## src/rtl/cmd_source_arbiter.sv

```systemverilog
`default_nettype none
// ============================================================================
// Module   : cmd_source_arbiter
// Purpose  : Round-robin arbiter merging NUM_SRC host byte streams into one
//            command stream; a grant always covers exactly one whole command.
// Options  : CMD_ARB_TIMEOUT_EN - watchdog that zero-pads a stalled command
// Revision : 1.0 - initial release
// ============================================================================
module cmd_source_arbiter #(
  parameter int NUM_SRC        = 2,
  parameter int LEN_UPLOAD_TRI = 37,
  parameter int LEN_ADD_INST   = 50,
  parameter int LEN_SET_CAMERA = 49,
  parameter int TIMEOUT_CYCLES = 1024
) (
  input  logic                       clk,
  input  logic                       rstn,
  input  logic [NUM_SRC-1:0]         src_valid,
  output logic [NUM_SRC-1:0]         src_ready,
  input  logic [NUM_SRC*8-1:0]       src_data,
  output logic                       cmd_m_valid,
  input  logic                       cmd_m_ready,
  output logic [7:0]                 cmd_m_data,
  output logic [$clog2(NUM_SRC)-1:0] grant_idx,
  output logic                       busy,
  output logic                       timeout_err
);

  localparam int c_idx_w = $clog2(NUM_SRC);

  localparam logic [7:0] c_op_two_a = 8'h55;
  localparam logic [7:0] c_op_two_b = 8'hA0;
  localparam logic [7:0] c_op_tri   = 8'hA1;
  localparam logic [7:0] c_op_inst  = 8'hB0;
  localparam logic [7:0] c_op_cam   = 8'hC0;

  localparam logic [7:0] c_len_tri  = 8'(LEN_UPLOAD_TRI);
  localparam logic [7:0] c_len_inst = 8'(LEN_ADD_INST);
  localparam logic [7:0] c_len_cam  = 8'(LEN_SET_CAMERA);

  generate
    if (NUM_SRC < 2) begin : g_chk_num_src
      $error("cmd_source_arbiter: NUM_SRC must be at least 2");
    end
    if (LEN_UPLOAD_TRI < 1 || LEN_UPLOAD_TRI > 255 ||
        LEN_ADD_INST   < 1 || LEN_ADD_INST   > 255 ||
        LEN_SET_CAMERA < 1 || LEN_SET_CAMERA > 255) begin : g_chk_len
      $error("cmd_source_arbiter: command lengths must be within 1..255");
    end
    if (TIMEOUT_CYCLES < 1) begin : g_chk_timeout
      $error("cmd_source_arbiter: TIMEOUT_CYCLES must be positive");
    end
  endgenerate

`ifdef CMD_ARB_TIMEOUT_EN
  localparam int c_cnt_w = $clog2(TIMEOUT_CYCLES + 1);

  typedef enum logic [1:0] {
    ST_IDLE = 2'd0,
    ST_HEAD = 2'd1,
    ST_BODY = 2'd2,
    ST_PAD  = 2'd3
  } state_t;
`else
  typedef enum logic [1:0] {
    ST_IDLE = 2'd0,
    ST_HEAD = 2'd1,
    ST_BODY = 2'd2
  } state_t;
`endif

  state_t               r_state;
  state_t               w_state_nxt;
  logic [c_idx_w-1:0]   r_grant;
  logic [c_idx_w-1:0]   w_grant_nxt;
  logic [c_idx_w-1:0]   r_rr;
  logic [c_idx_w-1:0]   w_rr_nxt;
  logic [7:0]           r_left;
  logic [7:0]           w_left_nxt;

  logic [7:0]           w_src_byte [NUM_SRC];
  logic [c_idx_w-1:0]   w_cand     [NUM_SRC];
  logic [c_idx_w-1:0]   w_pick;
  logic [c_idx_w-1:0]   w_pick_nxt;
  logic                 w_sel_valid;
  logic [7:0]           w_sel_data;
  logic                 w_xfer;
  logic [7:0]           w_len;

`ifdef CMD_ARB_TIMEOUT_EN
  logic [c_cnt_w-1:0]   r_cnt;
  logic [c_cnt_w-1:0]   w_cnt_nxt;
  logic                 r_terr;
  logic                 w_terr_nxt;
`endif

  function automatic logic [7:0] f_cmd_len(input logic [7:0] op);
    case (op)
      c_op_two_a, c_op_two_b: f_cmd_len = 8'd2;
      c_op_tri:               f_cmd_len = c_len_tri;
      c_op_inst:              f_cmd_len = c_len_inst;
      c_op_cam:               f_cmd_len = c_len_cam;
      default:                f_cmd_len = 8'd1;
    endcase
  endfunction

  // w_cand[k] is the k-th source in priority order, starting at the rr pointer
  for (genvar g = 0; g < NUM_SRC; g++) begin : g_src
    assign w_src_byte[g] = src_data[8*g +: 8];
    assign w_cand[g]     = c_idx_w'((int'(r_rr) + g) % NUM_SRC);
  end

  always_comb begin
    w_pick = r_rr;
    for (int i = NUM_SRC - 1; i >= 0; i--) begin
      if (src_valid[w_cand[i]]) w_pick = w_cand[i];
    end
  end

  assign w_pick_nxt  = (w_pick == c_idx_w'(NUM_SRC - 1)) ? '0 : w_pick + c_idx_w'(1);
  assign w_sel_valid = src_valid[r_grant];
  assign w_sel_data  = w_src_byte[r_grant];
  assign w_xfer      = w_sel_valid & cmd_m_ready;
  assign w_len       = f_cmd_len(w_sel_data);

  always_ff @(posedge clk or negedge rstn) begin
    if (!rstn) r_state <= ST_IDLE;
    else       r_state <= w_state_nxt;
  end

  always_comb begin
    w_state_nxt = r_state;
    w_grant_nxt = r_grant;
    w_rr_nxt    = r_rr;
    w_left_nxt  = r_left;
    src_ready   = '0;
    cmd_m_valid = 1'b0;
    cmd_m_data  = 8'h00;
`ifdef CMD_ARB_TIMEOUT_EN
    w_cnt_nxt   = r_cnt;
    w_terr_nxt  = 1'b0;
`endif
    case (r_state)
      ST_IDLE: begin
        if (|src_valid) begin
          w_grant_nxt = w_pick;
          w_rr_nxt    = w_pick_nxt;
          w_state_nxt = ST_HEAD;
        end
      end
      ST_HEAD: begin
        cmd_m_valid         = w_sel_valid;
        cmd_m_data          = w_sel_data;
        src_ready[r_grant]  = cmd_m_ready;
        if (w_xfer) begin
          if (w_len == 8'd1) begin
            w_state_nxt = ST_IDLE;
          end else begin
            w_left_nxt  = w_len - 8'd1;
            w_state_nxt = ST_BODY;
          end
        end
      end
      ST_BODY: begin
        cmd_m_valid         = w_sel_valid;
        cmd_m_data          = w_sel_data;
        src_ready[r_grant]  = cmd_m_ready;
        if (w_xfer) begin
          w_left_nxt = r_left - 8'd1;
          if (r_left == 8'd1) w_state_nxt = ST_IDLE;
`ifdef CMD_ARB_TIMEOUT_EN
          w_cnt_nxt = '0;
        end else if (!w_sel_valid) begin
          if (r_cnt == c_cnt_w'(TIMEOUT_CYCLES - 1)) begin
            w_cnt_nxt   = '0;
            w_terr_nxt  = 1'b1;
            w_state_nxt = ST_PAD;
          end else begin
            w_cnt_nxt = r_cnt + c_cnt_w'(1);
          end
`endif
        end
      end
`ifdef CMD_ARB_TIMEOUT_EN
      // Filler keeps the downstream byte count aligned after an abandoned command
      ST_PAD: begin
        cmd_m_valid = 1'b1;
        if (cmd_m_ready) begin
          w_left_nxt = r_left - 8'd1;
          if (r_left == 8'd1) w_state_nxt = ST_IDLE;
        end
      end
`endif
      default: w_state_nxt = ST_IDLE;
    endcase
  end

  always_ff @(posedge clk or negedge rstn) begin
    if (!rstn) begin
      r_grant <= '0;
      r_rr    <= '0;
      r_left  <= 8'd0;
    end else begin
      r_grant <= w_grant_nxt;
      r_rr    <= w_rr_nxt;
      r_left  <= w_left_nxt;
    end
  end

`ifdef CMD_ARB_TIMEOUT_EN
  always_ff @(posedge clk or negedge rstn) begin
    if (!rstn) begin
      r_cnt  <= '0;
      r_terr <= 1'b0;
    end else begin
      r_cnt  <= w_cnt_nxt;
      r_terr <= w_terr_nxt;
    end
  end

  assign timeout_err = r_terr;
`else
  assign timeout_err = 1'b0;
`endif

  assign grant_idx = r_grant;
  assign busy      = (r_state != ST_IDLE);

endmodule
`default_nettype wire

```

## config.mk

```make
export PLATFORM = asap7
export DESIGN_NAME = cmd_source_arbiter
export DESIGN_NICKNAME = d
export VERILOG_FILES = /design/src/rtl/cmd_source_arbiter.sv
export SDC_FILE = /design/constraint.sdc
export NUM_CORES = 1
export LEC_CHECK = 0
export ABC_AREA = 1
export ABC_CLOCK_PERIOD_IN_PS = 930
export CAP_MARGIN = 0
export CORE_MARGIN = 0.5
export CORE_UTILIZATION = 60
export CORNER = TC
export CTS_CLUSTER_SIZE = 24
export DETAILED_ROUTE_END_ITERATION = 8
export DONT_BUFFER_PORTS = 1
export PLACE_DENSITY_LB_ADDON = 0.3
export SETUP_SLACK_MARGIN = 2.0
export SLEW_MARGIN = 20
export SYNTH_ARGS = -nofsm -noshare
export SYNTH_HDL_FRONTEND = slang
export SYNTH_SLANG_ARGS = --single-unit
```

## constraint.sdc

```tcl
# times in ps, capacitances in fF
create_clock -name clk -period 930 [get_ports clk]
set_clock_uncertainty 10 [all_clocks]
set_input_delay 186 -clock clk [delete_from_list [all_inputs] [get_ports clk]]
set_output_delay 186 -clock clk [all_outputs]
set_load 1 [all_outputs]
```

## asap7_excerpts/config.mk

```make
# Some lines of asap7/config.mk
# The design's config.mk overrides what is set with ?=.
export DONT_USE_CELLS          = *x1p*_ASAP7* *xp*_ASAP7*
export DONT_USE_CELLS          += SDF* ICG*
export IO_PLACER_H             ?= M4
export IO_PLACER_V             ?= M5
export MIN_ROUTING_LAYER       ?= M2
export MIN_CLK_ROUTING_LAYER   ?= M4
export MAX_ROUTING_LAYER       ?= M7
```

## asap7_excerpts/tech.lef

```lef
# Some lines of asap7/lef/asap7_tech_1x_201209.lef
LAYER M2
  TYPE ROUTING ;
  DIRECTION HORIZONTAL ;
  WIDTH 0.018 ;
  PITCH 0.045 0.036 ;
END M2
LAYER M3
  TYPE ROUTING ;
  DIRECTION VERTICAL ;
  PITCH 0.036 ;
  WIDTH 0.018 ;
END M3
LAYER M4
  TYPE ROUTING ;
  DIRECTION HORIZONTAL ;
  PITCH 0.048 ;
  WIDTH 0.024 ;
END M4
LAYER M5
  TYPE ROUTING ;
  DIRECTION VERTICAL ;
  PITCH 0.048 ;
  WIDTH 0.024 ;
END M5
LAYER M6
  TYPE ROUTING ;
  DIRECTION HORIZONTAL ;
  PITCH 0.064 ;
  WIDTH 0.032 ;
END M6
LAYER M7
  TYPE ROUTING ;
  DIRECTION VERTICAL ;
  PITCH 0.064 ;
  WIDTH 0.032 ;
  TYPE ROUTING ;
  DIRECTION VERTICAL ;
END M7
# Some lines of asap7/lef/asap7sc7p5t_28_R_1x_220121a.lef
SITE asap7sc7p5t
  CLASS CORE ;
  SIZE 0.054 BY 0.270 ;
END asap7sc7p5t
```

## asap7_excerpts/setRC.tcl

```tcl
# Some lines of asap7/setRC.tcl
# Resistance in kohm and capacitance in fF, per um of wire. Final timing uses extracted values instead.
set_layer_rc -layer M2 -resistance 4.62311E-02 -capacitance 1.84542E-01
set_layer_rc -layer M3 -resistance 3.63251E-02 -capacitance 1.53955E-01
set_layer_rc -layer M4 -resistance 2.03083E-02 -capacitance 1.89434E-01
set_layer_rc -layer M5 -resistance 1.93005E-02 -capacitance 1.71593E-01
set_layer_rc -layer M6 -resistance 1.18619E-02 -capacitance 1.76146E-01
set_layer_rc -layer M7 -resistance 1.25311E-02 -capacitance 1.47030E-01
set_wire_rc -signal -resistance 3.23151E-02 -capacitance 1.73323E-01
set_wire_rc -clock -resistance 5.13971E-02 -capacitance 1.44549E-01
```

## asap7_excerpts/cells.lib

```liberty
/* An excerpt, not the whole library; the values are those that the flow read. It holds, for a
   selection of cell families, the type with the most instances after synthesis of the first run. It
   also covers part of the worst setup path after synthesis of the first run. Some of that path's
   arcs have their delay table, with only the index points near the path's slews and loads. Units
   and nominal conditions, the same in each file, are given once. Other cells, attributes and tables
   are omitted. */
/* asap7/lib/NLDM/asap7sc7p5t_INVBUF_RVT_TT_nldm_220122.lib.gz */
library (asap7sc7p5t_INVBUF_RVT_TT_nldm_211120) {
  delay_model : table_lookup;
  capacitive_load_unit (1,ff);
  leakage_power_unit : "1pW";
  time_unit : "1ps";
  voltage_unit : "1V";
  input_threshold_pct_fall : 50;
  input_threshold_pct_rise : 50;
  nom_temperature : 25;
  nom_voltage : 0.7;
  output_threshold_pct_fall : 50;
  output_threshold_pct_rise : 50;
  slew_lower_threshold_pct_fall : 10;
  slew_lower_threshold_pct_rise : 10;
  slew_upper_threshold_pct_fall : 90;
  slew_upper_threshold_pct_rise : 90;
  operating_conditions (PVT_0P7V_25C) {
    process : 1;
    temperature : 25;
    voltage : 0.7;
  }
  lu_table_template (delay_template_7x7_x1) {
    variable_1 : input_net_transition;
    variable_2 : total_output_net_capacitance;
  }
  cell (INVx1_ASAP7_75t_R) {
    area : 0.04374;
    leakage_power () {
      value : 51.1588;
    }
    pin (Y) {
      direction : output;
      function : "!A";
      timing () {
        related_pin : "A";
        timing_sense : negative_unate;
        timing_type : combinational;
        cell_rise (delay_template_7x7_x1) {
          index_1 ("5, 10");
          index_2 ("0.72, 1.44, 2.88, 5.76");
          values ( \
            "6.90715, 9.84125, 15.5755, 26.9756", \
            "8.69936, 11.6159, 17.3129, 28.738" \
          );
        }
      }
    }
    pin (A) {
      direction : input;
      capacitance : 0.619928;
      rise_capacitance : 0.619928;
      fall_capacitance : 0.619647;
    }
  }
}
/* asap7/lib/NLDM/asap7sc7p5t_OA_RVT_TT_nldm_211120.lib.gz */
library (asap7sc7p5t_OA_RVT_TT_nldm_211120) {
  cell (OAI21x1_ASAP7_75t_R) {
    area : 0.11664;
    leakage_power () {
      value : 140.085;
    }
    pin (Y) {
      direction : output;
      function : "(!A1 * !A2) + (!B)";
    }
    pin (A1) {
      direction : input;
      capacitance : 1.1124;
      rise_capacitance : 1.1124;
      fall_capacitance : 1.09705;
    }
    pin (A2) {
      direction : input;
      capacitance : 0.952497;
      rise_capacitance : 0.952497;
      fall_capacitance : 0.952422;
    }
    pin (B) {
      direction : input;
      capacitance : 1.25069;
      rise_capacitance : 1.24855;
      fall_capacitance : 1.25069;
    }
  }
}
/* asap7/lib/NLDM/asap7sc7p5t_SIMPLE_RVT_TT_nldm_211120.lib.gz */
library (asap7sc7p5t_SIMPLE_RVT_TT_nldm_211120) {
  lu_table_template (delay_template_7x7_x1) {
    variable_1 : input_net_transition;
    variable_2 : total_output_net_capacitance;
  }
  cell (NAND2x1_ASAP7_75t_R) {
    area : 0.08748;
    leakage_power () {
      value : 91.2355;
    }
    pin (Y) {
      direction : output;
      function : "(!A) + (!B)";
      timing () {
        related_pin : "B";
        timing_sense : negative_unate;
        timing_type : combinational;
        cell_rise (delay_template_7x7_x1) {
          index_1 ("10, 20, 40");
          index_2 ("2.88, 5.76");
          values ( \
            "19.0423, 30.5922", \
            "22.6515, 34.1504", \
            "29.8862, 41.8162" \
          );
        }
        cell_fall (delay_template_7x7_x1) {
          index_1 ("5, 10, 20");
          index_2 ("0.72, 1.44, 2.88");
          values ( \
            "6.5223, 8.65977, 12.8212", \
            "8.14373, 10.2745, 14.4145", \
            "10.2158, 13.1088, 17.7457" \
          );
        }
      }
    }
    pin (A) {
      direction : input;
      capacitance : 0.990183;
      rise_capacitance : 0.990183;
      fall_capacitance : 0.953971;
    }
    pin (B) {
      direction : input;
      capacitance : 0.990331;
      rise_capacitance : 0.988843;
      fall_capacitance : 0.990331;
    }
  }
  cell (NOR2x1_ASAP7_75t_R) {
    area : 0.08748;
    leakage_power () {
      value : 82.0628;
    }
    pin (Y) {
      direction : output;
      function : "(!A * !B)";
      timing () {
        related_pin : "A";
        timing_sense : negative_unate;
        timing_type : combinational;
        cell_fall (delay_template_7x7_x1) {
          index_1 ("40, 80");
          index_2 ("0.72, 1.44, 2.88");
          values ( \
            "18.1092, 21.9899, 28.065", \
            "24.4864, 29.4085, 37.7984" \
          );
        }
      }
    }
    pin (A) {
      direction : input;
      capacitance : 1.00136;
      rise_capacitance : 0.963743;
      fall_capacitance : 1.00136;
    }
    pin (B) {
      direction : input;
      capacitance : 1.01718;
      rise_capacitance : 1.01718;
      fall_capacitance : 1.01471;
    }
  }
}
```

== Use of the excerpt's cells after synthesis of the first run ==
Cells by type
  NAND2x1: number 37, total area 3.237 µm²
  NOR2x1: number 33, total area 2.887 µm²
  INVx1: number 31, total area 1.356 µm²
  OAI21x1: number 15, total area 1.750 µm²
  types not in the excerpt (23): number 75, total area 11.766 µm²
  total: number 191, total area 20.995 µm²

== Worst setup path after synthesis of the first run, arc by arc ==
OpenSTA, ideal clock, no wires.
Launch
  path type: in2out
  arrival at the input port: 186.0 ps
Arc by arc
  INVx1: arc A to Y, edges fall to rise, input transition 0.0 ps, fanout 2, output load 1.94 fF, cell delay 10.1 ps
  NAND2x1: arc B to Y, edges rise to fall, input transition 18.8 ps, fanout 1, output load 0.99 fF, cell delay 11.0 ps
  NAND2x1: arc B to Y, edges fall to rise, input transition 12.6 ps, fanout 3, output load 4.02 fF, cell delay 24.5 ps
  NOR2x1: arc A to Y, edges rise to fall, input transition 41.9 ps, fanout 1, output load 1.00 fF, cell delay 19.9 ps
At the end point
  arrival: 251.6 ps
  data required time: 734.0 ps
  path slack: 482.4 ps

==> flow_results.xml, run 1 <==
<?xml version="1.0" encoding="UTF-8"?>
<metrics>
  <group name="cells_and_area">
    <metric name="design.final.nets" unit="">225</metric>
    <metric name="flow.area_growth_from_synthesis" unit="%">6.88</metric>
    <metric name="fin_util" unit="%">67.9</metric>
    <metric name="drive_above_1_share" unit="%">17.7</metric>
    <metric name="antenna_cells_inserted" unit="">0</metric>
    <metric name="fill_cells" unit="">206</metric>
  </group>
  <group name="flow_run">
    <metric name="cap_violations" unit="">0</metric>
  </group>
  <group name="clock_network">
    <metric name="cts-htree-levels" unit="">1</metric>
    <metric name="cts-resized-gates" unit="">0</metric>
    <metric name="clock_latency" unit="ps">42</metric>
    <metric name="ctsRootBufferMaster" unit="">BUFx2_ASAP7_75t_R</metric>
    <metric name="tritoncts_clock_tree" unit="">built</metric>
    <metric name="ctsLongestPathBuffers" unit="">2</metric>
    <metric name="cts_buffers" unit="">3</metric>
    <metric name="cts_hold_buffers" unit="">0</metric>
    <metric name="worst_setup_hold_path_clk_slew" unit="ps">24</metric>
    <metric name="post_cts.repair.setup_buffers" unit="">0</metric>
    <metric name="tritoncts_num_sinks" unit="">12</metric>
  </group>
  <group name="floorplanning">
    <metric name="die_y" unit="um">6.92</metric>
    <metric name="floorplan.die_area" unit="um^2">47.8</metric>
    <metric name="rows" unit="">21</metric>
    <metric name="initial_core_util" unit="%">63.5</metric>
    <metric name="io_pins" unit="">35</metric>
    <metric name="design.core.area" unit="um^2">33.1</metric>
    <metric name="chipWidth" unit="um">6.92</metric>
  </group>
  <group name="worst_hold_path">
    <metric name="whs_endpoint" unit="">r_left[6]</metric>
    <metric name="worst_hold_path.num_cells" unit="">1</metric>
    <metric name="timing.hold.worst.class" unit="">flip-flop to flip-flop</metric>
    <metric name="timing.hold.worst.start" unit="">r_left[6]</metric>
  </group>
  <group name="timing">
    <metric name="report.final.hold_viol_count" unit="">0</metric>
    <metric name="timing.final.max_slew_violations" unit="">0</metric>
    <metric name="min_period" unit="ps">502</metric>
    <metric name="worstMarginPinSlew" unit="ps">117</metric>
    <metric name="worst_slew_margin_rel" unit="%">63.5</metric>
    <metric name="rsz_0062_raised_after_global_routing" unit="">no</metric>
    <metric name="achievable-frequency" unit="GHz">1.99</metric>
    <metric name="setup_viol" unit="">0</metric>
    <metric name="period_share" unit="%">53.9</metric>
    <metric name="tns" unit="ps">0</metric>
  </group>
  <group name="routing">
    <metric name="routed-wl-m3" unit="um">169</metric>
    <metric name="via_count" unit="">1465</metric>
    <metric name="postRouteWirelength" unit="um">335</metric>
    <metric name="final_antenna_net_count" unit="">0</metric>
    <metric name="drt-vias-per-instance" unit="">5.98</metric>
    <metric name="m2Wirelength" unit="um">117</metric>
    <metric name="wl_m4" unit="um">32</metric>
    <metric name="first_pass_iters" unit="">2</metric>
    <metric name="dr.first_iter.drc_count" unit="">11</metric>
    <metric name="detail_route.wl_per_cell" unit="um">1.37</metric>
    <metric name="drc" unit="">0</metric>
  </group>
  <group name="yosys">
    <metric name="synthCells" unit="">191</metric>
    <metric name="synth.top_cells.by_area" unit="">DFFASRHQNx1_ASAP7_75t_R 22%, NAND2x1_ASAP7_75t_R 15%, NOR2x1_ASAP7_75t_R 14%, OAI21x1_ASAP7_75t_R 8.3%, INVx1_ASAP7_75t_R 6.5%</metric>
    <metric name="avgSynthCellArea" unit="um^2">0.110</metric>
    <metric name="seq_area_frac_synth" unit="%">21.7</metric>
    <metric name="yosys_warnings" unit="">1</metric>
    <metric name="synth.ff_latch_count" unit="">12</metric>
    <metric name="post_synth_instance_area" unit="um^2">21.0</metric>
    <metric name="yosys.area.top_type_share" unit="%">21.7</metric>
    <metric name="number_of_distinct_library_cell_variants_in_the_gate_level_netlist_after_synthesis" unit="">27</metric>
    <metric name="cell_accounting_for_the_most_synthesized_area" unit="">DFFASRHQNx1_ASAP7_75t_R</metric>
  </group>
  <group name="worst_setup_path">
    <metric name="crit_slowest_cell" unit="">DFFASRHQNx1_ASAP7_75t_R</metric>
    <metric name="critical-path-max-stage-delay" unit="ps">77</metric>
    <metric name="r2r.worst_path.cells" unit="">12</metric>
    <metric name="critical_path_arrival" unit="ps">306</metric>
    <metric name="endpoint_kind" unit="">output port</metric>
    <metric name="startpoint_of_the_most_critical_register_to_register_path" unit="">grant_idx</metric>
    <metric name="critical_path.reg2reg.endpoint" unit="">r_left[5]</metric>
    <metric name="timing.critical_path.cells" unit="">NOR2x1 &gt; NOR2x1 &gt; INVx1 &gt; AND3x1</metric>
    <metric name="timing_worst_setup_path_type" unit="">flip-flop to output port</metric>
    <metric name="cp-start-kind" unit="">flip-flop</metric>
    <metric name="setup.reg_to_reg.worst_slack" unit="ps">531</metric>
    <metric name="worstPathRequired" unit="ps">734</metric>
    <metric name="critical_path.most_common_cell" unit="">NOR2x1_ASAP7_75t_R</metric>
    <metric name="cp_num_buf_inv" unit="">1</metric>
    <metric name="crit_family" unit="">simple AND/OR/NAND/NOR gates</metric>
    <metric name="critical_path_peak_fanout" unit="">9</metric>
  </group>
  <group name="global_route">
    <metric name="global_route.overflow_total" unit="">0</metric>
    <metric name="grt_pass1_vias" unit="">1430</metric>
    <metric name="grtUsageTotal" unit="%">9.09</metric>
    <metric name="grt_max_degree" unit="">28</metric>
    <metric name="wire_length_of_the_first_global_routing_pass" unit="um">576</metric>
  </group>
  <group name="power_and_ir_drop">
    <metric name="power_leakage" unit="nW">15.2</metric>
    <metric name="power.density" unit="nW/um^2">6140</metric>
    <metric name="vdd_drop_max" unit="uV">3300</metric>
  </group>
  <group name="placement">
    <metric name="numPortBuffers" unit="">0</metric>
    <metric name="detailed_place_hpwl" unit="um">282</metric>
    <metric name="place_congestion" unit="">0.488</metric>
  </group>
  <group name="outcome">
    <metric name="run_status" unit="">completed</metric>
  </group>
</metrics>
[state kept, by name, summed over array words and instances, names as in the netlist]
signal / cells
r_state: 2
grant_idx: 1
r_left: 8
r_rr: 1
[power breakdown]
part | switching (W) | leakage [nW] | total [W] | internal, W
Clock | 0.00000537 | 0.443 | 0.0000122 | 0.00000688
Combinational | 0.0000581 | 12.8 | 0.0000926 | 0.0000345
Sequential | 0.00000836 | 2.01 | 0.0000330 | 0.0000246
Total | 0.0000718 | 15.2 | 0.000138 | 0.0000660
[metrics by stage]
stage                     instance area (um^2)  setup slack, ps  instances  power (W)  hold slack [ps]
after CTS                                 22.4              428        245   0.000139             50.0
after detailed placement                  22.0              476        241   0.000126             51.0
final                                     22.4              428        245   0.000138             49.6
after global placement                    22.0              478        241   0.000124             50.4
after floorplan                           21.5              482        202   0.000126             48.0
after global routing                      22.4              413        245   0.000144             51.5
[worst max path at each step]
stage / from / end / slack, ps / depth (start not counted)
2_1_floorplan: src_data[14] / cmd_m_data[6] / 482 / 4
5_1_grt: r_state[0] / src_ready[0] / 413 / 5
3_5_place_dp: src_data[11] / cmd_m_data[3] / 476 / 4
6_report: r_state[1] / src_ready[1] / 428 / 4
3_3_place_gp: src_data[7] / cmd_m_data[7] / 478 / 4
4_1_cts: r_state[1] / src_ready[0] / 428 / 4
[cell usage after synthesis]
| master | number |
|---|---|
| AND2x2_ASAP7_75t_R | 5 |
| AND2x4_ASAP7_75t_R | 2 |
| AND3x1_ASAP7_75t_R | 5 |
| AND4x1_ASAP7_75t_R | 2 |
| AO21x1_ASAP7_75t_R | 10 |
| AOI21x1_ASAP7_75t_R | 7 |
| AOI22x1_ASAP7_75t_R | 1 |
| BUFx12f_ASAP7_75t_R | 2 |
| BUFx2_ASAP7_75t_R | 1 |
| BUFx6f_ASAP7_75t_R | 1 |
| DFFASRHQNx1_ASAP7_75t_R | 12 |
| INVx1_ASAP7_75t_R | 31 |
| INVx2_ASAP7_75t_R | 1 |
| INVx4_ASAP7_75t_R | 1 |
| NAND2x1_ASAP7_75t_R | 37 |
| NAND2x2_ASAP7_75t_R | 7 |
| NOR2x1_ASAP7_75t_R | 33 |
| NOR2x2_ASAP7_75t_R | 5 |
| OA211x2_ASAP7_75t_R | 2 |
| OA21x2_ASAP7_75t_R | 4 |
| OA22x2_ASAP7_75t_R | 1 |
| OAI21x1_ASAP7_75t_R | 15 |
| OR2x2_ASAP7_75t_R | 1 |
| OR3x1_ASAP7_75t_R | 1 |
| TIEHIx1_ASAP7_75t_R | 1 |
| TIELOx1_ASAP7_75t_R | 1 |
| XNOR2x2_ASAP7_75t_R | 2 |
[cell usage in the layout, fill, tap and decap left out, types with 2 or more instances in the layout]
master and n:
NAND2x1_ASAP7_75t_R 37, NOR2x1_ASAP7_75t_R 33, AND2x2_ASAP7_75t_R 5, AND2x4_ASAP7_75t_R 2, AOI21x1_ASAP7_75t_R 7, AO21x1_ASAP7_75t_R 10, NOR2x2_ASAP7_75t_R 5, TIEHIx1_ASAP7_75t_R 12
INVx1_ASAP7_75t_R 31, DFFASRHQNx1_ASAP7_75t_R 12, OA211x2_ASAP7_75t_R 2, OAI21x1_ASAP7_75t_R 15, BUFx2_ASAP7_75t_R 3, OA21x2_ASAP7_75t_R 4, AND3x1_ASAP7_75t_R 5, XNOR2x2_ASAP7_75t_R 2
AND4x1_ASAP7_75t_R 2, NAND2x2_ASAP7_75t_R 7
[per-layer routing]
layer | vias up | track usage [%] | share of wire (%)
M1 | 598 | - | -
M7 | - | 0 | 0
M5 | 0 | 3.33 | 4.5
M6 | 0 | 0 | 0
M4 | 26 | 3.21 | 9.6
M3 | 80 | 18.3 | 50
M2 | 761 | 19.8 | 35
[cell families (layout without fill, tap and decap cells)]
| kind of cell | after synthesis | in the layout | synth area share, % |
|---|---|---|---|
| AO/OA/AOI/OAI | 40 | 40 | 20.8 |
| XOR/XNOR | 2 | 2 | 1.53 |
| buffers and inverters | 37 | 38 | 10.7 |
| flip-flops | 12 | 12 | 21.7 |
| other | 2 | 13 | 0.417 |
| AND/OR/NAND/NOR | 98 | 98 | 44.9 |
[cell type report]
type / instances / area (um^2) / area share, %
Multi-Input combinational cell: 140 / 14.1 / 62.9
Inverter: 33 / 1.50 / 6.69
Timing Repair Buffer: 1 / 0.0875 / 0.390
Tap cell: 42 / 1.22 / 5.46
Tie cell: 13 / 0.569 / 2.53
Sequential cell: 12 / 4.55 / 20.3
Clock buffer: 4 / 0.394 / 1.75
[worst register-to-register path, stage by stage, from the launching register on]
cell and delay (ps):
DFFASRHQNx1_ASAP7_75t_R 59, BUFx3_ASAP7_75t_R 55, NAND2x1_ASAP7_75t_R 50, OAI21x1_ASAP7_75t_R 23
NAND2x1_ASAP7_75t_R 32, NOR2x2_ASAP7_75t_R 22, NAND2x1_ASAP7_75t_R 25, INVx2_ASAP7_75t_R 15
NOR2x2_ASAP7_75t_R 14, AOI21x1_ASAP7_75t_R 14, OAI21x1_ASAP7_75t_R 30, NAND2x1_ASAP7_75t_R 17
NAND2x1_ASAP7_75t_R 14
(Power assumes the default switching activity.)
==> inputs of run 2 (changes only) <==
--- a/config.mk
+++ b/config.mk
@@ -6,7 +6,7 @@
 export NUM_CORES = 1
 export LEC_CHECK = 0
 export ABC_AREA = 1
-export ABC_CLOCK_PERIOD_IN_PS = 930
+export ABC_CLOCK_PERIOD_IN_PS = 510
 export CAP_MARGIN = 0
 export CORE_MARGIN = 0.5
 export CORE_UTILIZATION = 60
==> constraint.sdc (replaced) <==
# times in ps, capacitances in fF
create_clock -name clk -period 510 [get_ports clk]
set_clock_uncertainty 10 [all_clocks]
set_input_delay 102 -clock clk [delete_from_list [all_inputs] [get_ports clk]]
set_output_delay 102 -clock clk [all_outputs]
set_load 1 [all_outputs]
==> run 2 against run 1 <==
  * Non-clock buffer count unchanged
  * Clock-buffer cell count down 1
  * Register-to-register slack lost 420 ps
  * Cell count fell by 0.41%
  * Cell area is 0.78% lower
  * Critical endpoint unchanged
  * Via count barely moved
  * Core utilization shrank 0.53 points
  * First-iteration DRC count rose to 3.0 times the previous value
  * Die area unchanged
  * Sequential share of layout area up 0.16 points
==> flow_results.xml, run 2 (synthesis results as in run 1) <==
<?xml version="1.0" encoding="UTF-8"?>
<metrics>
  <group name="outcome">
    <metric name="run_status" unit="">completed</metric>
  </group>
  <group name="global_route">
    <metric name="grt_pass1_vias" unit="">1434</metric>
    <metric name="global_route.overflow_total" unit="">0</metric>
    <metric name="wire_length_of_the_first_global_routing_pass" unit="um">567</metric>
    <metric name="grt_max_degree" unit="">28</metric>
    <metric name="grtUsageTotal" unit="%">9.01</metric>
  </group>
  <group name="routing">
    <metric name="postRouteWirelength" unit="um">330</metric>
    <metric name="final_antenna_net_count" unit="">0</metric>
    <metric name="wl_m4" unit="um">33</metric>
    <metric name="via_count" unit="">1466</metric>
    <metric name="drc" unit="">0</metric>
    <metric name="detail_route.wl_per_cell" unit="um">1.35</metric>
    <metric name="first_pass_iters" unit="">2</metric>
    <metric name="dr.first_iter.drc_count" unit="">33</metric>
    <metric name="m2Wirelength" unit="um">119</metric>
    <metric name="routed-wl-m3" unit="um">166</metric>
    <metric name="drt-vias-per-instance" unit="">6.01</metric>
  </group>
  <group name="floorplanning">
    <metric name="io_pins" unit="">35</metric>
    <metric name="die_y" unit="um">6.92</metric>
    <metric name="initial_core_util" unit="%">63.5</metric>
    <metric name="design.core.area" unit="um^2">33.1</metric>
    <metric name="rows" unit="">21</metric>
    <metric name="chipWidth" unit="um">6.92</metric>
    <metric name="floorplan.die_area" unit="um^2">47.8</metric>
  </group>
  <group name="cells_and_area">
    <metric name="flow.area_growth_from_synthesis" unit="%">6.04</metric>
    <metric name="layout_top_registers" unit="">r_left: 8 flops, r_state: 2 flops</metric>
    <metric name="drive_above_1_share" unit="%">17.3</metric>
    <metric name="fin_util" unit="%">67.3</metric>
    <metric name="mostFrequentLayoutCells" unit="">37 x NAND2x1_ASAP7_75t_R, 33 x NOR2x1_ASAP7_75t_R, 31 x INVx1_ASAP7_75t_R</metric>
    <metric name="regMostFlops" unit="">r_left</metric>
    <metric name="layout_commonest_cell" unit="">NAND2x1_ASAP7_75t_R</metric>
    <metric name="antenna_cells_inserted" unit="">0</metric>
    <metric name="design.final.nets" unit="">225</metric>
    <metric name="largest_register_ffs" unit="">8</metric>
  </group>
  <group name="clock_network">
    <metric name="ctsRootBufferMaster" unit="">BUFx2_ASAP7_75t_R</metric>
    <metric name="cts-htree-levels" unit="">1</metric>
    <metric name="cts_buffers" unit="">3</metric>
    <metric name="ctsLongestPathBuffers" unit="">2</metric>
    <metric name="clock_latency" unit="ps">41</metric>
    <metric name="cts-resized-gates" unit="">0</metric>
    <metric name="worst_setup_hold_path_clk_slew" unit="ps">21</metric>
    <metric name="tritoncts_num_sinks" unit="">12</metric>
    <metric name="tritoncts_clock_tree" unit="">built</metric>
    <metric name="post_cts.repair.setup_buffers" unit="">0</metric>
    <metric name="cts_hold_buffers" unit="">0</metric>
  </group>
  <group name="worst_setup_path">
    <metric name="timing_worst_setup_path_type" unit="">flip-flop to output port</metric>
    <metric name="critical_path.most_common_cell" unit="">NOR2x1_ASAP7_75t_R</metric>
    <metric name="endpoint_kind" unit="">output port</metric>
    <metric name="r2r.worst_path.cells" unit="">12</metric>
    <metric name="cp-start-kind" unit="">flip-flop</metric>
    <metric name="crit_slowest_cell" unit="">DFFASRHQNx1_ASAP7_75t_R</metric>
    <metric name="worstPathRequired" unit="ps">398</metric>
    <metric name="critical_path_peak_fanout" unit="">9</metric>
    <metric name="timing.critical_path.cells" unit="">NOR2x1 &gt; NOR2x1 &gt; INVx1 &gt; AND3x1</metric>
    <metric name="critical-path-max-stage-delay" unit="ps">74</metric>
    <metric name="critical_path_arrival" unit="ps">301</metric>
  </group>
  <group name="timing">
    <metric name="timing.final.max_slew_violations" unit="">0</metric>
    <metric name="worstMarginPinSlew" unit="ps">119</metric>
    <metric name="report.final.hold_viol_count" unit="">0</metric>
    <metric name="rsz_0062_raised_after_global_routing" unit="">no</metric>
    <metric name="setup_viol" unit="">0</metric>
    <metric name="period_share" unit="%">80.9</metric>
    <metric name="timing.final.ws_setup" unit="ps">97.5</metric>
    <metric name="achievable-frequency" unit="GHz">2.42</metric>
    <metric name="worst_slew_margin_rel" unit="%">62.7</metric>
    <metric name="tns" unit="ps">0</metric>
    <metric name="min_period" unit="ps">413</metric>
  </group>
  <group name="power_and_ir_drop">
    <metric name="power_leakage" unit="nW">15.0</metric>
    <metric name="power.switching_fraction" unit="%">53.2</metric>
    <metric name="net_switching" unit="W">0.000129</metric>
    <metric name="cell_internal_pwr" unit="W">0.000114</metric>
    <metric name="power.density" unit="nW/um^2">10900</metric>
    <metric name="combinationalPowerShare" unit="%">69.2</metric>
    <metric name="power_frac_seq" unit="%">24.9</metric>
    <metric name="vdd_drop_max" unit="uV">6630</metric>
    <metric name="pwr-share-clk" unit="%">5.9</metric>
  </group>
  <group name="flow_run">
    <metric name="cap_violations" unit="">0</metric>
  </group>
  <group name="worst_hold_path">
    <metric name="timing.hold.worst.class" unit="">input pin to async pin</metric>
  </group>
  <group name="placement">
    <metric name="detailed_place_hpwl" unit="um">280</metric>
    <metric name="placement.setup.worst_slack" unit="ps">121</metric>
    <metric name="place_congestion" unit="">0.483</metric>
    <metric name="numPortBuffers" unit="">0</metric>
  </group>
</metrics>
run 2: cell count changes in the layout (fill, tap and decap cells not counted):
| cell | change |
|---|---|
| BUFx8_ASAP7_75t_R | -1 |
run 2: cell type report:
| type | instances | area (um^2) |
|---|---|---|
| multi-input cells | 140 | 14.1 |
| fillers | 193 | 10.8 |
| flip-flops and latches | 12 | 4.55 |
| inverters | 33 | 1.50 |
| well taps | 42 | 1.22 |
| tie cells | 13 | 0.569 |
| clock buffers | 3 | 0.219 |
| repair buffers | 1 | 0.0875 |
run 2: power groups by stage:
| stage | registers, W | logic, W | clock network (W) |
|---|---|---|---|
| after floorplan | 0.0000600 | 0.000170 | 0 |
| after global placement | 0.0000609 | 0.000166 | 0 |
| after detailed placement | 0.0000613 | 0.000169 | 0 |
| after CTS | 0.0000606 | 0.000169 | 0.0000148 |
| after global routing | 0.0000618 | 0.000177 | 0.0000155 |
| final | 0.0000606 | 0.000168 | 0.0000144 |
run 2: path summary, 6_finish.rpt:
path	from	to	slack [ps]
setup / recovery	r_state[1]	src_ready[1]	97
hold / removal	rstn	r_left[2]	24
setup reg to reg	grant_idx	r_left[5]	114
hold reg to reg	r_left[6]	r_left[6]	50
max in group asynchronous	rstn	grant_idx	451
min in group clk	r_left[6]	r_left[6]	50
run 2: layer usage:
layer / global-route usage, % / share of wire (%) / vias up
M1: - / - / 597
M2: 19.2 / 36 / 762
M3: 19.0 / 50 / 80
M4: 3.30 / 10 / 27
M5: 2.43 / 3.6 / 0
M6: 0 / 0 / 0
M7: 0 / 0 / -
run 2: metrics by stage:
stage | total power [W] | hold slack, ps | cell area (um^2) | std cells
global placement | 0.000227 | 50.1 | 22.0 | 241
finish | 0.000243 | 24.0 | 22.3 | 244
global route | 0.000255 | 22.0 | 22.3 | 244
floorplan | 0.000230 | 48.0 | 21.5 | 202
CTS | 0.000245 | 23.9 | 22.3 | 244
detailed placement | 0.000230 | 51.2 | 22.0 | 241
run 2: critical path: cells and delay by family (launching register included):
family	cells	cell delay (ps)
AND/OR/NAND/NOR	3	148
buffers and inverters	1	36
flip-flops	1	74
==> inputs of run 3 (changes only) <==
--- a/config.mk
+++ b/config.mk
@@ -6,7 +6,7 @@
 export NUM_CORES = 1
 export LEC_CHECK = 0
 export ABC_AREA = 1
-export ABC_CLOCK_PERIOD_IN_PS = 510
+export ABC_CLOCK_PERIOD_IN_PS = 390
 export CAP_MARGIN = 0
 export CORE_MARGIN = 0.5
 export CORE_UTILIZATION = 60
==> constraint.sdc (replaced) <==
# times in ps, capacitances in fF
create_clock -name clk -period 390 [get_ports clk]
set_clock_uncertainty 10 [all_clocks]
set_input_delay 78 -clock clk [delete_from_list [all_inputs] [get_ports clk]]
set_output_delay 78 -clock clk [all_outputs]
set_load 1 [all_outputs]
==> run 3 against run 2 <==
  * Die area unchanged
  * Sequential power is 33% higher
  * First-iteration DRC count fell by 52%
  * Register-to-register slack got worse by 95 ps
  * Wire length grew 12%
  * Cell count grew 2.0%
  * Global-route usage up 1.0 points
  * Critical path type is now flip-flop to flip-flop
  * Largest power group unchanged
==> flow_results.xml, run 3 (synthesis results as in run 1) <==
<?xml version="1.0" encoding="UTF-8"?>
<metrics>
  <group name="outcome">
    <metric name="run_status" unit="">completed</metric>
  </group>
  <group name="cells_and_area">
    <metric name="design.final.nets" unit="">229</metric>
    <metric name="layout_commonest_cell" unit="">NAND2x1_ASAP7_75t_R</metric>
    <metric name="largest_register_ffs" unit="">8</metric>
    <metric name="seq_area" unit="um^2">4.55</metric>
    <metric name="regMostFlops" unit="">r_left</metric>
    <metric name="layout_top_registers" unit="">r_left: 8 flops, r_state: 2 flops</metric>
    <metric name="drive_above_1_share" unit="%">19.3</metric>
    <metric name="flow.area_growth_from_synthesis" unit="%">9.03</metric>
    <metric name="fill_cells" unit="">198</metric>
    <metric name="mostFrequentLayoutCells" unit="">37 x NAND2x1_ASAP7_75t_R, 33 x NOR2x1_ASAP7_75t_R, 31 x INVx1_ASAP7_75t_R</metric>
    <metric name="antenna_cells_inserted" unit="">0</metric>
    <metric name="area_taken_by_multi_input_logic_gates" unit="um^2">14.1</metric>
    <metric name="design_area" unit="um^2">22.9</metric>
  </group>
  <group name="power_and_ir_drop">
    <metric name="vdd_drop_max" unit="uV">7820</metric>
    <metric name="power.density" unit="nW/um^2">15000</metric>
    <metric name="power_leakage" unit="nW">15.8</metric>
  </group>
  <group name="global_route">
    <metric name="m3_usage" unit="%">21.6</metric>
    <metric name="grtUsageTotal" unit="%">10.0</metric>
    <metric name="global_route.overflow_total" unit="">0</metric>
    <metric name="grtUsagem2" unit="%">22.1</metric>
    <metric name="wire_length_of_the_first_global_routing_pass" unit="um">630</metric>
    <metric name="globalRoutem4Util" unit="%">2.34</metric>
    <metric name="grt_pass1_vias" unit="">1501</metric>
    <metric name="routing_layer_with_the_top_usage_in_global_route" unit="">M2</metric>
    <metric name="grt_max_degree" unit="">19</metric>
  </group>
  <group name="clock_network">
    <metric name="cts_buffers" unit="">3</metric>
    <metric name="tritoncts_num_sinks" unit="">12</metric>
    <metric name="ctsLongestPathBuffers" unit="">2</metric>
    <metric name="worst_setup_hold_path_clk_slew" unit="ps">26</metric>
    <metric name="ctsRootBufferMaster" unit="">BUFx2_ASAP7_75t_R</metric>
    <metric name="clock_latency" unit="ps">42</metric>
    <metric name="cts_hold_buffers" unit="">1</metric>
    <metric name="cts-resized-gates" unit="">0</metric>
    <metric name="cts-htree-levels" unit="">1</metric>
    <metric name="tritoncts_clock_tree" unit="">built</metric>
    <metric name="post_cts.repair.setup_buffers" unit="">0</metric>
  </group>
  <group name="placement">
    <metric name="numPortBuffers" unit="">0</metric>
    <metric name="detailed_place_hpwl" unit="um">312</metric>
    <metric name="placedInstanceArea" unit="um^2">22.4</metric>
    <metric name="place_congestion" unit="">0.508</metric>
  </group>
  <group name="worst_setup_path">
    <metric name="critical_path_peak_fanout" unit="">18</metric>
    <metric name="crit_slowest_cell" unit="">DFFASRHQNx1_ASAP7_75t_R</metric>
    <metric name="critical-path-max-stage-delay" unit="ps">75</metric>
    <metric name="setup.reg_to_reg.worst_slack" unit="ps">19</metric>
    <metric name="endpoint_kind" unit="">flip-flop</metric>
    <metric name="timing_worst_setup_path_type" unit="">flip-flop to flip-flop</metric>
    <metric name="critical_path_arrival" unit="ps">387</metric>
    <metric name="cp_num_buf_inv" unit="">2</metric>
    <metric name="worstPathRequired" unit="ps">405</metric>
    <metric name="timing.critical_path.cells" unit="">BUFx6f &gt; BUFx6f &gt; NAND2x2 &gt; OAI21x1 &gt; NOR2x1 &gt; AND2x4 &gt; NAND2x1 &gt; NAND2x1 &gt; OAI21x1 &gt; AOI21x1 &gt; NAND2x1 &gt; NAND2x1</metric>
    <metric name="crit_family" unit="">simple AND/OR/NAND/NOR gates</metric>
    <metric name="cp-start-kind" unit="">flip-flop</metric>
    <metric name="critical_path.most_common_cell" unit="">NAND2x1_ASAP7_75t_R</metric>
  </group>
  <group name="timing">
    <metric name="min_period" unit="ps">371</metric>
    <metric name="worstMarginPinSlew" unit="ps">88.6</metric>
    <metric name="worst_slew_margin_rel" unit="%">72.3</metric>
    <metric name="timing.final.max_slew_violations" unit="">0</metric>
    <metric name="report.final.hold_viol_count" unit="">0</metric>
    <metric name="rsz_0062_raised_after_global_routing" unit="">no</metric>
    <metric name="tns" unit="ps">0</metric>
    <metric name="worst_hold_slack" unit="ps">23.3</metric>
    <metric name="period_share" unit="%">95.2</metric>
    <metric name="setup_viol" unit="">0</metric>
    <metric name="achievable-frequency" unit="GHz">2.69</metric>
  </group>
  <group name="worst_hold_path">
    <metric name="timing.hold.worst.class" unit="">input pin to async pin</metric>
  </group>
  <group name="routing">
    <metric name="postRouteWirelength" unit="um">369</metric>
    <metric name="detail_route.wl_per_cell" unit="um">1.48</metric>
    <metric name="first_pass_iters" unit="">2</metric>
    <metric name="drc" unit="">0</metric>
    <metric name="drt-vias-per-instance" unit="">6.06</metric>
    <metric name="via_count" unit="">1510</metric>
    <metric name="final_antenna_net_count" unit="">0</metric>
    <metric name="dr.first_iter.drc_count" unit="">16</metric>
  </group>
  <group name="floorplanning">
    <metric name="initial_core_util" unit="%">63.5</metric>
    <metric name="floorplan.die_area" unit="um^2">47.8</metric>
    <metric name="io_pins" unit="">35</metric>
    <metric name="design.core.area" unit="um^2">33.1</metric>
    <metric name="rows" unit="">21</metric>
    <metric name="die_y" unit="um">6.92</metric>
    <metric name="chipWidth" unit="um">6.92</metric>
  </group>
  <group name="flow_run">
    <metric name="cap_violations" unit="">0</metric>
  </group>
</metrics>
[run 3: changes by cell type in the layout (fill, tap and decap cells not counted), sizes merged]
| cell | change |
|---|---|
| BUF | +5 |
[run 3: metrics by stage]
| stage | setup slack, ps | total power, W | std cells | utilization, % |
|---|---|---|---|---|
| floorplan | 63.2 | 0.000300 | 202 | - |
| global placement | 25.2 | 0.000308 | 244 | 67.8 |
| detailed placement | 19.7 | 0.000314 | 244 | 67.8 |
| CTS | 20.0 | 0.000344 | 249 | 69.2 |
| global route | 6.06 | 0.000357 | 249 | 69.2 |
| finish | 18.6 | 0.000343 | 249 | 69.2 |
[run 3: path summary, 6_finish.rpt]
path | start | to | cells after the start
min reg2reg | r_left[6] | r_left[6] | 1
max | grant_idx | r_left[4] | 12
min | rstn | r_left[1] | 1
max reg2reg | grant_idx | r_left[4] | 12
max in group asynchronous | rstn | r_state[1] | 1
min in group clk | src_valid[0] | grant_idx | 2
[run 3: per-layer routing]
layer / wire (um) / vias up
M5: 13 / 0
M4: 27 / 24
M7: 0 / -
M1: - / 606
M2: 135 / 796
M3: 192 / 84
M6: 0 / 0
[run 3: layout make-up]
class / instances / area share, %
multi-input cells: 140 / 61.7
flip-flops and latches: 12 / 19.9
inverters: 33 / 6.56
well taps: 42 / 5.35
tie cells: 13 / 2.48
repair buffers: 5 / 2.36
clock buffers: 4 / 1.72
[run 3: power by group]
group          switching, W  leakage, nW  internal, W
logic              0.000141         13.4    0.0000905
registers         0.0000223         2.01    0.0000587
clock network     0.0000134        0.443    0.0000164
total              0.000177         15.8     0.000166
